--- config.mk ---
export PLATFORM = asap7
export DESIGN_NAME = fir_filter_top
export DESIGN_NICKNAME = d
export VERILOG_FILES = /design/src/rtl/fir_filter_top.sv
export SDC_FILE = /design/constraint.sdc
export NUM_CORES = 1
export LEC_CHECK = 0
export BUFFER_PORTS_ARGS = -buffer_cell BUFx2_ASAP7_75t_R
export CORE_ASPECT_RATIO = 1.25
export CORE_UTILIZATION = 63
export CORNER = WC
export CTS_CLUSTER_DIAMETER = 10
export CTS_CLUSTER_SIZE = 28
export DETAILED_ROUTE_END_ITERATION = 16
export PLACE_DENSITY = 0.83
export RECOVER_POWER = 50
export SYNTH_ARGS = -nofsm -noshare
export SYNTH_HDL_FRONTEND = slang
export SYNTH_SLANG_ARGS = --single-unit
--- constraint.sdc ---
# times in ps, capacitances in fF
create_clock -name clk -period 1255 [get_ports clk]
set_input_delay 251 -clock clk [delete_from_list [all_inputs] [get_ports clk]]
set_output_delay 251 -clock clk [all_outputs]
set_load 2 [all_outputs]
--- src/rtl/fir_filter_top.sv ---
// -----------------------------------------------------------------------------
// fir_filter_top
//
// Streaming fixed-coefficient FIR filter. Signed Q1.15 samples in, filtered
// signed Q1.15 samples out, one sample per clock at full throughput.
//
// Datapath:
//   delay line (NTAPS x 16b)  ->  stage 1: NTAPS parallel 16x16 products
//                             ->  stage 2: sum, round half up, >>> 15,
//                                          saturate or wrap to 16 bits
//
// Parameters:
//   NTAPS  number of taps (>= 2), default 8
//   COEFS  packed NTAPS x 16-bit signed Q1.15 coefficients, h[0] in [15:0].
//          The default (8 x 16'h1000) is a 1/8 moving average.
//
// Ports:
//   clk      in   rising-edge clock
//   rst_n    in   asynchronous active-low reset
//   i_data   in   16-bit signed input sample
//   i_valid  in   i_data is valid
//   o_ready  out  block accepts an input sample this cycle
//   o_data   out  16-bit signed filtered sample
//   o_valid  out  o_data is valid
//   i_ready  in   downstream accepts o_data this cycle
//
// Build option:
//   FIR_SAT_EN  when defined, the rounded result saturates to 16'h7FFF /
//               16'h8000 on overflow. When undefined, the result is simply
//               truncated to its low 16 bits (two's-complement wrap) and no
//               saturation logic is built.
// -----------------------------------------------------------------------------
module fir_filter_top #(
    parameter int                  NTAPS = 8,
    parameter logic [NTAPS*16-1:0] COEFS = {8{16'h1000}}
) (
    input  logic        clk,
    input  logic        rst_n,
    input  logic [15:0] i_data,
    input  logic        i_valid,
    output logic        o_ready,
    output logic [15:0] o_data,
    output logic        o_valid,
    input  logic        i_ready
);

    // Accumulator wide enough that the sum of NTAPS full-scale 32-bit
    // products can never overflow.
    localparam int AW = 32 + $clog2(NTAPS);
    // Width of the accumulator after dropping the 15 fractional bits.
    localparam int SW = AW - 15;

    // Round-half-up constant: 2^14 in accumulator width.
    localparam logic signed [AW-1:0] RND = {{(AW-15){1'b0}}, 1'b1, 14'b0};

    // -------------------------------------------------------------------------
    // Handshake semantics (both sides):
    //   A transfer happens at a rising clk edge when valid && ready are both
    //   high. A source holding valid high keeps its data stable until the
    //   transfer. Here o_ready is a pure function of the output register
    //   state and i_ready (never of i_valid): the whole pipeline moves
    //   ("advance") whenever the output register is empty or is being
    //   drained this cycle; otherwise every stage holds.
    // -------------------------------------------------------------------------
    logic advance;
    logic accept;

    assign advance = !o_valid || i_ready;
    assign o_ready = advance;
    assign accept  = i_valid && advance;

    // -------------------------------------------------------------------------
    // Coefficients, unpacked for readability. Constant: no run-time reload.
    // -------------------------------------------------------------------------
    logic signed [15:0] coef [NTAPS];

    for (genvar k = 0; k < NTAPS; k++) begin : g_coef
        assign coef[k] = COEFS[16*k +: 16];
    end

    // -------------------------------------------------------------------------
    // Delay line. x_win is the window as it will look after this edge:
    // shifted by one with the new sample in tap 0 on accept, unchanged
    // otherwise. Stage 1 multiplies this post-shift window so a sample's
    // result leaves the block exactly two edges after it was accepted.
    // -------------------------------------------------------------------------
    logic signed [15:0] x_q   [NTAPS];
    logic signed [15:0] x_win [NTAPS];

    always_comb begin
        for (int k = 0; k < NTAPS; k++) begin
            x_win[k] = x_q[k];
        end
        if (accept) begin
            x_win[0] = i_data;
            for (int k = 1; k < NTAPS; k++) begin
                x_win[k] = x_q[k-1];
            end
        end
    end

    // -------------------------------------------------------------------------
    // Stage 1: registered products.
    // -------------------------------------------------------------------------
    logic signed [31:0] p_q [NTAPS];
    logic               s1_valid;

    // -------------------------------------------------------------------------
    // Stage 2 combinational part: sum, round, scale, limit.
    // -------------------------------------------------------------------------
    logic signed [AW-1:0] acc;
    logic signed [AW-1:0] rounded;
    logic signed [SW-1:0] scaled;
    logic        [15:0]   result;

    always_comb begin
        acc = '0;
        for (int k = 0; k < NTAPS; k++) begin
            acc = acc + AW'(p_q[k]);
        end
    end

    assign rounded = acc + RND;
    // Arithmetic shift right by 15: keep the integer part of the rounded sum.
    assign scaled  = rounded[AW-1:15];

`ifdef FIR_SAT_EN
    localparam logic signed [SW-1:0] MAX_OUT = SW'(32767);
    localparam logic signed [SW-1:0] MIN_OUT = SW'(-32768);

    always_comb begin
        if (scaled > MAX_OUT) begin
            result = 16'h7FFF;
        end else if (scaled < MIN_OUT) begin
            result = 16'h8000;
        end else begin
            result = scaled[15:0];
        end
    end

    // The fractional bits are consumed by rounding only.
    logic unused_frac;
    assign unused_frac = ^rounded[14:0];
`else
    // Wrap: keep the low 16 bits of the scaled result.
    assign result = scaled[15:0];

    // Fractional bits and the overflow headroom are dropped on purpose.
    logic unused_frac;
    assign unused_frac = ^{rounded[14:0], scaled[SW-1:16]};
`endif

    // -------------------------------------------------------------------------
    // Sequential state: delay line, stage 1, stage 2 output register.
    // Everything moves together on advance and holds on a stall.
    // -------------------------------------------------------------------------
    always_ff @(posedge clk or negedge rst_n) begin
        if (!rst_n) begin
            for (int k = 0; k < NTAPS; k++) begin
                x_q[k] <= '0;
                p_q[k] <= '0;
            end
            s1_valid <= 1'b0;
            o_valid  <= 1'b0;
            o_data   <= '0;
        end else if (advance) begin
            for (int k = 0; k < NTAPS; k++) begin
                x_q[k] <= x_win[k];
                p_q[k] <= 32'(coef[k]) * 32'(x_win[k]);
            end
            s1_valid <= accept;
            o_valid  <= s1_valid;
            // o_data only changes when a new result arrives, so it keeps
            // the last delivered sample across idle gaps.
            if (s1_valid) begin
                o_data <= result;
            end
        end
    end

endmodule

After elaboration in Yosys (flattened, before gate mapping)
Index checks and enable logic that the tools add are counted.
{ "classes": {"n_addsub": 8, "mul": 0, "n_div": 0, "n_lt_le_gt_ge": 0, "eq_ne": 0, "shift": 0, "mux": 1, "bitwise_logic": 0, "reduce_logical": 4} }
{ "op_table": {"columns": ["operator", "count"], "rows": [
  ["$mux 128", 1],
  ["$add 31x28->31", 4],
  ["$add 30x28->31", 1],
  ["$add 31x16->31 const B", 1],
  ["$add 29x28->30", 1],
  ["$add 28x28->29", 1],
  ["$reduce_and 2->1", 1],
  ["$logic_and 1x1->1", 1],
  ["$logic_not 1->1", 1],
  ["$logic_or 1x1->1", 1]
]} }
{ "word_totals": {"ff_bits": 274, "latchBits": 0, "mem_bits_rw": 0, "romBits": 0, "inputBits": 20, "out_inout_bits": 18, "elab_cells": 32, "mem_count": 0} }

Longest topological paths before layout
Gate-level depths: netlist (run 1).
{ "logic_depth": {"ltp_word": 8, "depth_mapped": 17, "mapped_depth_nobuf": 17} }

Worst setup path after synthesis (run 1)
No wires, ideal clock.
{ "synth_timing": {"kind": "register to register", "startpoint": "reg, netlist name x_q[38]", "endpoint": "reg o_data[12]", "setup_time_ps": 32.4, "arrival_time_ps": 964.7, "t_required_ps": 1222.6, "slack_ps": 257.9, "path_stages_with_launch": 15, "n_path_buf": 1, "period_less_slack_ps": 997.1, "path_cell_list": "DFFASRHQNx1 > INVx1 > FAx1 > FAx1 > FAx1 > INVx1 > FAx1 > XOR2x2 > AO32x1 > AND3x1 > AND4x2 > OA21x2 > OR5x1 > OA211x2 > BUFx6f"} }
{ "synth_rtl": {"columns": ["item", "line_no", "rtl"], "rows": [
  ["end signal, assigned", "176", "o_data <= result;"],
  ["end, declared", "42", "output logic [15:0] o_data,"]
]} }

==> results.sh, run 1 <==
export IMPL_setup_viol=0
export IMPL_die_w_um=14.9
export IMPL_synth_area_um2=132
export IMPL_synth_cell_types=35
export IMPL_ys_flop_type="DFFASRHQNx1"
export IMPL_grt_max_degree=89
export IMPL_holdWs_ps=84.0
export IMPL_cts_clk_slew_worst_paths_ps=22
export IMPL_relSlewSlack_pct=-84.8
export IMPL_wl_per_cell_um=1.72
export IMPL_period_share_pct=85.2
export IMPL_cp_common_cell="FAx1"
export IMPL_grt_pass1_vias=7318
export IMPL_cts_hold_buf=0
export IMPL_root_buffer="BUFx4"
export IMPL_diodes=0
export IMPL_clk_latency_ps=125
export IMPL_start_util_pct=64.1
export IMPL_synthCells=882
export IMPL_hold_path_class="reg -> reg"
export IMPL_ys_warn_count=1
export IMPL_synth_seq_cells=146
export IMPL_area_growth_pct=11.3
export IMPL_gp_congestion=0.555
export IMPL_layout_nets=1160
export IMPL_async_reset_ff_share_pct=100
export IMPL_crit_fanout=4
export IMPL_postRouteAntennaNets=0
export IMPL_status="complete, but fails checks"
export IMPL_io_buffers=37
export IMPL_cts_setup_buffers=0
export IMPL_cts_buffers=17
export IMPL_period_minus_slack_ps=1069
export IMPL_fmax_mhz=935
export IMPL_cp_arrival_ps=1160
export IMPL_hold_viol=0
export IMPL_clock_skew_ps=8.41
export IMPL_drive_above_1_share_pct=23.2
export IMPL_drc_errors=0
export IMPL_hpwl_um=1490
export IMPL_h_tree_depth=4
export IMPL_cts_tree="built"
export IMPL_pin_count=38
export IMPL_viasPerCell=6.57
export IMPL_finalMaxSlewViolations=182
export IMPL_grt_pass1_wl_um=3490
export IMPL_max_stage_delay_ps=150
export IMPL_ys_seq_area_share_pct=42.0
export IMPL_die_height_um=18.2
export IMPL_vias=7731
export IMPL_grtUsageTotal_pct=9.75
export IMPL_cts_resized_gates=0
export IMPL_start_kind="register"
export IMPL_setup_tns_ps=0
export IMPL_cts_sinks=146
export IMPL_rsz0062_at_grt="no"
export IMPL_drt_iter0_drc=250
export IMPL_violations="slew limit"
export IMPL_fillers=1034
export IMPL_crit_slowest_cell="FAx1"
export IMPL_path_cells="INVx1 > FAx1 > FAx1 > FAx1 > INVx1 > FAx1 > INVx1 > FAx1 > MAJx2 > OA21x2 > OR4x1 > AO21x1 > OA21x2 > XOR2x2 > OA21x2"
export IMPL_critPathRequiredTime_ps=1346
export IMPL_drt_wl_total_um=2020
export IMPL_drtPass1Iterations=4
export IMPL_maxCapViolCount=0
export IMPL_tightest_slew_ps=591
export IMPL_dieArea_um2=271
export IMPL_core_area_um2=206
export IMPL_num_rows=59
export IMPL_critical_path_class="reg -> reg"
export IMPL_overflow=0
export IMPL_cp_end_kind="register"
export IMPL_synth_area_per_cell_um2=0.149
export IMPL_clk_path_buf_depth=2
-- synth_stat cells (2+ instances only) --
library cell	count	area (µm²)
OR4x1	2	0.204
NOR2x1	37	3.24
NAND2x1	82	7.17
FAx1	93	19.0
AND2x2	12	1.05
NOR3x1	2	0.321
OR3x1	4	0.350
MAJx2	15	1.97
OR2x2	8	0.700
OAI21x1	4	0.467
AO21x1	24	2.10
BUFx2	38	2.77
AND3x1	58	5.07
XNOR2x2	19	3.05
XOR2x2	26	4.17
OA211x2	8	0.933
AND4x2	2	0.233
BUFx6f	3	0.437
AO32x1	2	0.233
NAND3x1	2	0.321
OA21x2	78	7.96
INVx1	150	6.56
AOI21x1	54	6.30
OAI22x1	2	0.292
BUFx4f	2	0.233
DFFASRHQNx1	146	55.3
-- stage by stage --
| step | instances | cell area [µm²] | utilization, % | setup WS [ps] |
|---|---|---|---|---|
| finish | 1177 | 147 | 71.3 | 186 |
| floorplan | 1027 | 138 | - | 258 |
| global placement | 1146 | 142 | 68.9 | 209 |
| detailed placement | 1146 | 142 | 68.9 | 194 |
| global route | 1177 | 147 | 71.3 | 136 |
| CTS | 1177 | 147 | 71.4 | 190 |
-- layer usage --
layer  track usage, %  wire [µm]  vias to the layer above
M7                  0          0                        -
M6                  0          0                        0
M5               2.03         28                        0
M4               2.42        230                       29
M3               20.1       1070                      484
M2               23.5        693                     4465
M1                  -          -                     2753
-- worst max-delay path: cells and delay by family (launching register included) --
family,cells,cell delay (ps)
fa+ha+maj,6,560
compound gates,4,146
buf+inv,3,119
flops,1,97
simple gates,1,65
xor+xnor,1,48
-- kinds of logic (layout without fill, tap and decap cells) --
family                   count (synthesis)  in the layout  share of synthesized area (%)
AND/OR/NAND/NOR                        211            211                           14.3
buffers and inverters                  193            225                           7.59
AO/OA/AOI/OAI                          176            176                           14.4
flip-flops                             146            146                           42.0
adder cells (fa/ha/maj)                108            108                           15.9
XOR/XNOR                                47             47                           5.74
other                                    1            146                         0.0332
-- path summary, 6_finish.rpt --
| path | startpoint | to | slack, ps | cells after the start |
|---|---|---|---|---|
| setup reg to reg | x_q[35] | o_data[13] | 186 | 15 |
| hold / removal | o_data[4] | o_data[4] | 84 | 1 |
| setup / recovery | x_q[35] | o_data[13] | 186 | 15 |
| hold reg to reg | o_data[4] | o_data[4] | 84 | 1 |
| max in group asynchronous | rst_n | p_q[205] | 609 | 2 |
| min in group asynchronous | rst_n | x_q[64] | 259 | 1 |
-- area by class of cell --
class | count | area (µm²) | area share, %
timing repair buffer | 44 | 3.32 | 2.27
inverter | 150 | 6.56 | 4.48
tap | 118 | 3.44 | 2.35
clock inverter | 6 | 0.510 | 0.348
sequential | 146 | 55.3 | 37.8
clock buffer | 25 | 4.65 | 3.17
multi-input combinational | 542 | 66.4 | 45.3
tie | 146 | 6.39 | 4.36
-- cells in the final DEF, fill, tap and decap left out, types with 8 or more instances in the layout --
cell type,netlist,layout
NAND2x1,82,82
OR2x2,8,8
BUFx2,38,44
MAJx2,15,15
AND2x2,12,12
INVx1,150,150
TIEHIx1,1,146
FAx1,93,93
XOR2x2,26,26
AOI21x1,54,54
OA21x2,78,78
DFFASRHQNx1,146,146
OA211x2,8,8
BUFx10,0,19
NOR2x1,37,37
AO21x1,24,24
AND3x1,58,58
XNOR2x2,19,19
-- state kept, by name, summed over array words and instances, names as in the netlist --
name and flops:
o_data 16, o_valid 1, p_q 32, s1_valid 1
x_q 96
Power of run 1 is left out: the tool's default activity adds up to more than one toggle a clock period on the data nets, which glitch-free logic cannot reach.
==> inputs of run 2 (changes only) <==
--- a/config.mk
+++ b/config.mk
@@ -5,6 +5,7 @@
 export SDC_FILE = /design/constraint.sdc
 export NUM_CORES = 1
 export LEC_CHECK = 0
+export ABC_AREA = 1
 export BUFFER_PORTS_ARGS = -buffer_cell BUFx2_ASAP7_75t_R
 export CORE_ASPECT_RATIO = 1.25
 export CORE_UTILIZATION = 63
==> run 2 against run 1 <==
Against the previous run: the flow still finishes with violations (slew limit); die area grew 2.9%; clock skew grew 1.3 ps; global-route usage grew 0.27 points; core utilization grew 0.90 points.
==> results.sh, run 2 <==
export IMPL_dieArea_um2=279
export IMPL_period_minus_slack_ps=1058
export IMPL_max_stage_delay_ps=193
export IMPL_largestRegisters="x_q: 96 flops, p_q: 32 flops, o_data: 16 flops"
export IMPL_path_cells="FAx1 > INVx2 > FAx1 > FAx1 > INVx1 > FAx1 > XNOR2x2 > NOR2x1 > NAND2x1 > NOR2x1 > NOR2x1 > INVx1 > AOI21x1 > AOI21x1 > NOR2x1 > OAI21x1"
export IMPL_reg2reg_to="o_data[14]"
export IMPL_rsz0062_at_grt="no"
export IMPL_io_buffers=37
export IMPL_h_tree_depth=4
export IMPL_cts_clk_slew_worst_paths_ps=25
export IMPL_setup_viol=0
export IMPL_drtPass1Iterations=4
export IMPL_start_kind="register"
export IMPL_period_share_pct=84.3
export IMPL_r2r_start="x_q[95]"
export IMPL_mostFrequentLayoutCells="INVx1 (166), AO21x1 (152), DFFASRHQNx1 (146), TIEHIx1 (146), NOR2x1 (129)"
export IMPL_diodes=0
export IMPL_synth_most_common_cell="INVx1"
export IMPL_maxCapViolCount=0
export IMPL_hpwl_um=1550
export IMPL_status="complete, but fails checks"
export IMPL_dp_cells=1218
export IMPL_grt_pass1_wl_um=3740
export IMPL_synth_area_per_cell_um2=0.144
export IMPL_drt_iter0_drc=322
export IMPL_num_rows=60
export IMPL_cts_tree="built"
export IMPL_final_common_cell="INVx1"
export IMPL_pin_count=38
export IMPL_grtUsageTotal_pct=10.0
export IMPL_start_util_pct=64.3
export IMPL_post_route_util_pct=72.2
export IMPL_layout_nets=1230
export IMPL_cts_buffers=17
export IMPL_largest_reg_flops=96
export IMPL_gp_congestion=0.556
export IMPL_viasPerCell=6.57
export IMPL_r2r_slack_ps=197
export IMPL_drt_wl_total_um=2120
export IMPL_root_buffer="BUFx4"
export IMPL_tightest_slew_ps=509
export IMPL_die_w_um=15.1
export IMPL_cts_resized_gates=0
export IMPL_cp_end_kind="register"
export IMPL_clk_path_buf_depth=2
export IMPL_synth_commonest_cells="INVx1 (165), AO21x1 (152), DFFASRHQNx1 (146)"
export IMPL_ys_seq_area_share_pct=40.7
export IMPL_drive_above_1_share_pct=13.1
export IMPL_fmax_mhz=945
export IMPL_synth_seq_cells=146
export IMPL_hold_end="o_data[5]"
export IMPL_cts_hold_buf=0
export IMPL_grt_pass1_vias=8050
export IMPL_synth_cell_types=30
export IMPL_regMostFlops="x_q"
export IMPL_finalMaxSlewViolations=149
export IMPL_critPathRequiredTime_ps=1339
export IMPL_ys_warn_count=1
export IMPL_yosysTopAreaCell="DFFASRHQNx1"
export IMPL_ys_flop_type="DFFASRHQNx1"
export IMPL_die_height_um=18.4
export IMPL_async_reset_ff_share_pct=100
export IMPL_clock_skew_ps=9.72
export IMPL_yosysTopAreaCellShare_pct=40.7
export IMPL_grt_max_degree=83
export IMPL_netlist_top_cells_area="DFFASRHQNx1 (41%), FAx1 (14%), AO21x1 (9.8%)"
export IMPL_synth_area_um2=136
export IMPL_relSlewSlack_pct=-59.1
export IMPL_drc_errors=0
export IMPL_cts_sinks=146
export IMPL_hold_viol=0
export IMPL_holdPathStages=1
export IMPL_wl_per_cell_um=1.70
export IMPL_clk_latency_ps=126
export IMPL_area_growth_pct=12.3
export IMPL_overflow=0
export IMPL_crit_fanout=5
export IMPL_crit_slowest_cell="FAx1"
export IMPL_rr_worst_depth=16
export IMPL_cp_arrival_ps=1142
export IMPL_postRouteAntennaNets=0
export IMPL_fin_cells=1250
export IMPL_violations="slew limit"
export IMPL_vias=8215
export IMPL_cts_setup_buffers=0
export IMPL_hold_path_class="reg -> reg"
export IMPL_core_area_um2=212
export IMPL_setup_tns_ps=0
export IMPL_critical_path_class="reg -> reg"
export IMPL_hp_start="o_data[5]"
export IMPL_synthCells=945
[run 2: worst max path at each step]
| stage | startpoint | end | depth (start not counted) |
|---|---|---|---|
| detailed placement | x_q[95] | o_data[14] | 16 |
| floorplan | x_q[95] | o_data[13] | 15 |
| CTS | x_q[95] | o_data[14] | 16 |
| finish | x_q[95] | o_data[14] | 16 |
| global route | x_q[95] | o_data[14] | 16 |
| global placement | x_q[127] | o_data[14] | 16 |
[run 2: cell type report]
class	count	area, µm²
flip-flops and latches	146	55.3
clock buffers	20	3.95
repair buffers	44	3.31
well taps	120	3.50
tie cells	146	6.39
multi-input cells	593	70.6
clock inverters	12	2.39
fillers	1020	58.8
inverters	169	7.44
[run 2: worst max-delay path: cells and delay by family (launching register included)]
family | cells | cell delay [ps]
AOI/OAI and AO/OA | 3 | 59
and+or+nand+nor | 5 | 117
adders and majority gates | 4 | 537
xor gates and xnor gates | 1 | 68
buffers and inverters | 3 | 116
DFF | 1 | 118
[run 2: through the flow]
step	hold slack [ps]	worst slack (ps)	area, µm²
after floorplan	79.7	274	142
after global placement	86.5	222	147
after detailed placement	86.3	202	147
after CTS	86.0	187	153
after global routing	87.0	136	153
final	87.1	197	153
[run 2: routing by layer]
layer / share of wire (%) / routed length, µm / GRT usage, %
M7: 0 / 0 / 0
M4: 9.1 / 193 / 2.14
M2: 35 / 735 / 23.8
M6: 0 / 0 / 0
M5: 1.6 / 35 / 2.32
M3: 55 / 1160 / 21.0
[run 2: cells by family (layout without fill, tap and decap cells)]
family | Yosys count | in the layout | share of synthesized area, %
AOI/OAI and AO/OA | 266 | 266 | 19.6
DFF | 146 | 146 | 40.7
and+or+nand+nor | 191 | 191 | 13.3
adders and majority gates | 96 | 96 | 14.2
buffers and inverters | 205 | 245 | 7.46
other | 1 | 146 | 0.0321
xor gates and xnor gates | 40 | 40 | 4.71
Power of run 2 is left out for the same reason.
==> inputs of run 3 (changes only) <==
--- a/config.mk
+++ b/config.mk
@@ -5,15 +5,15 @@
 export SDC_FILE = /design/constraint.sdc
 export NUM_CORES = 1
 export LEC_CHECK = 0
-export ABC_AREA = 1
+export ABC_AREA = 0
 export BUFFER_PORTS_ARGS = -buffer_cell BUFx2_ASAP7_75t_R
 export CORE_ASPECT_RATIO = 1.25
-export CORE_UTILIZATION = 63
+export CORE_UTILIZATION = 56
 export CORNER = WC
 export CTS_CLUSTER_DIAMETER = 10
 export CTS_CLUSTER_SIZE = 28
 export DETAILED_ROUTE_END_ITERATION = 16
-export PLACE_DENSITY = 0.83
+export PLACE_DENSITY = 0.78
 export RECOVER_POWER = 50
 export SYNTH_ARGS = -nofsm -noshare
 export SYNTH_HDL_FRONTEND = slang
==> constraint.sdc (replaced) <==
# times in ps, capacitances in fF
create_clock -name clk -period 850 [get_ports clk]
set_input_delay 170 -clock clk [delete_from_list [all_inputs] [get_ports clk]]
set_output_delay 170 -clock clk [all_outputs]
set_load 2 [all_outputs]
==> run 3 against run 2 <==
Against the previous run: the flow finishes with violations (slew limit, setup timing); fmax rose by 5.7%; first-iteration DRC count is 24% lower; sequential cell count did not move; worst hold slack worse by 15 ps; design area increased by 6.0%; clock skew shrank 2.1 ps; via count is 6.1% higher; routed wire length increased by 8.1%; largest cell class unchanged; critical path type unchanged; register-to-register slack worse by 350 ps.
==> results.sh, run 3 (synthesis gave the netlist of run 1 again) <==
export IMPL_grt_pass1_wl_um=3890
export IMPL_tightest_slew_ps=523
export IMPL_cts_buffers=17
export IMPL_wl_per_cell_um=1.66
export IMPL_largest_reg_flops=96
export IMPL_crit_slowest_cell="FAx1"
export IMPL_clk_latency_ps=126
export IMPL_grtUsageTotal_pct=9.89
export IMPL_regMostFlops="x_q"
export IMPL_num_rows=63
export IMPL_gp_congestion=0.578
export IMPL_die_w_um=15.7
export IMPL_critPathRequiredTime_ps=944
export IMPL_drt_wl_total_um=2300
export IMPL_layout_nets=1359
export IMPL_cts_sinks=146
export IMPL_setup_viol=14
export IMPL_start_kind="register"
export IMPL_crit_fanout=5
export IMPL_hold_path_class="in -> reg"
export IMPL_h_tree_depth=4
export IMPL_viasPerCell=6.29
export IMPL_clock_skew_ps=7.66
export IMPL_diodes=0
export IMPL_path_cells="FAx1 > INVx1 > FAx1 > FAx1 > INVx1 > FAx1 > BUFx3 > OAI22x1 > AO32x1 > AND3x1 > AND4x2 > OA21x2 > OR5x1 > OA211x2"
export IMPL_status="complete, but fails checks"
export IMPL_mostFrequentLayoutCells="BUFx2 (211), INVx1 (146), DFFASRHQNx1 (146), TIEHIx1 (146), FAx1 (93)"
export IMPL_drtPass1Iterations=4
export IMPL_cp_arrival_ps=1095
export IMPL_fmax_mhz=999
export IMPL_fin_ws_ps=-151
export IMPL_vias=8715
export IMPL_io_buffers=37
export IMPL_cp_end_kind="register"
export IMPL_pre_cts_ws_ps=-153
export IMPL_fillers=1156
export IMPL_cts_tree="built"
export IMPL_cts_hold_buf=0
export IMPL_setup_tns_ps=-1464
export IMPL_overflow=0
export IMPL_grt_pass1_vias=8249
export IMPL_hold_viol=0
export IMPL_dieArea_um2=301
export IMPL_cp_common_cell="FAx1"
export IMPL_start_util_pct=56.7
export IMPL_period_share_pct=118
export IMPL_hpwl_um=1700
export IMPL_drt_iter0_drc=244
export IMPL_maxCapViolCount=0
export IMPL_postRouteAntennaNets=0
export IMPL_period_minus_slack_ps=1001
export IMPL_drc_errors=0
export IMPL_pin_count=38
export IMPL_area_growth_pct=23.0
export IMPL_violations="slew limit, setup timing"
export IMPL_wl_m2_um=779
export IMPL_m3_length_um=1220
export IMPL_post_route_util_pct=69.7
export IMPL_finalMaxSlewViolations=149
export IMPL_m4WireLength_um=250
export IMPL_drive_above_1_share_pct=35.8
export IMPL_grt_max_degree=75
export IMPL_critical_path_class="reg -> reg"
export IMPL_die_height_um=19.2
export IMPL_max_stage_delay_ps=135
export IMPL_largestRegisters="x_q: 96 flops, p_q: 32 flops, o_data: 16 flops"
export IMPL_cts_clk_slew_worst_paths_ps=25
export IMPL_rsz0062_at_grt="yes"
export IMPL_core_area_um2=232
export IMPL_final_common_cell="BUFx2"
export IMPL_clk_path_buf_depth=2
export IMPL_relSlewSlack_pct=-63.5
export IMPL_root_buffer="BUFx4"
## run 3: cell types whose count changed in the layout (fill, tap and decap cells not counted), sizes merged, moves of 53 or more
cell / before / now
AO21: 152 / 24
BUF: 64 / 261
OAI21: 78 / 4
OA21: 8 / 78
NAND2: 29 / 82
NOR2: 131 / 37
AND3: 1 / 58
## run 3: timing repair
action,in CTS,in global routing
gates resized for setup,8,10
pin swaps,15,14
setup buffers,9,5
endpoints found under the setup margin,14,15
## run 3: cell type report
| cell class | count | area (µm²) | area share [%] |
|---|---|---|---|
| flip-flops and latches | 146 | 55.3 | 34.1 |
| well taps | 126 | 3.67 | 2.27 |
| tie cells | 146 | 6.39 | 3.94 |
| multi-input cells | 542 | 66.4 | 41.0 |
| clock buffers | 18 | 3.54 | 2.19 |
| inverters | 150 | 6.62 | 4.08 |
| repair buffers | 243 | 18.4 | 11.3 |
| clock inverters | 14 | 1.69 | 1.04 |
## run 3: path summary, 6_finish.rpt
kind / startpoint / end / slack, ps / cells past startpoint
worst max-delay path: x_q[85] / o_data[12] / -151 / 14
max in group asynchronous: rst_n / x_q[112] / 271 / 2
worst min-delay path: i_data[13] / x_q[125] / 72 / 2
worst max register to register: x_q[85] / o_data[12] / -151 / 14
min in group asynchronous: rst_n / x_q[43] / 162 / 1
worst min register to register: o_data[4] / o_data[4] / 82 / 1
## run 3: metal layers
metal	vias to the layer above	GRT usage (%)	part of all wire, %
M1	3153	-	-
M2	4974	23.4	34
M3	548	20.5	53
M4	40	2.34	11
M5	0	2.33	1.8
M6	0	0	0
M7	-	0	0
## run 3: worst max-delay path: cells and delay by family, from the launching register on
family                   cells  cell delay (ps)
AND/OR/NAND/NOR              3              139
buffers and inverters        3              121
AO/OA/AOI/OAI                4              156
adder cells (fa/ha/maj)      4              443
flip-flops                   1              108
## run 3: metrics by stage
step           hold WS [ps]  cells  cell area [µm²]
2_1_floorplan          79.0   1027              138
4_1_cts                67.6   1383              162
3_3_place_gp           82.3   1342              156
3_5_place_dp           83.3   1342              156
5_1_grt                63.5   1385              162
6_report               72.2   1385              162
Power of run 3 is left out for the same reason.
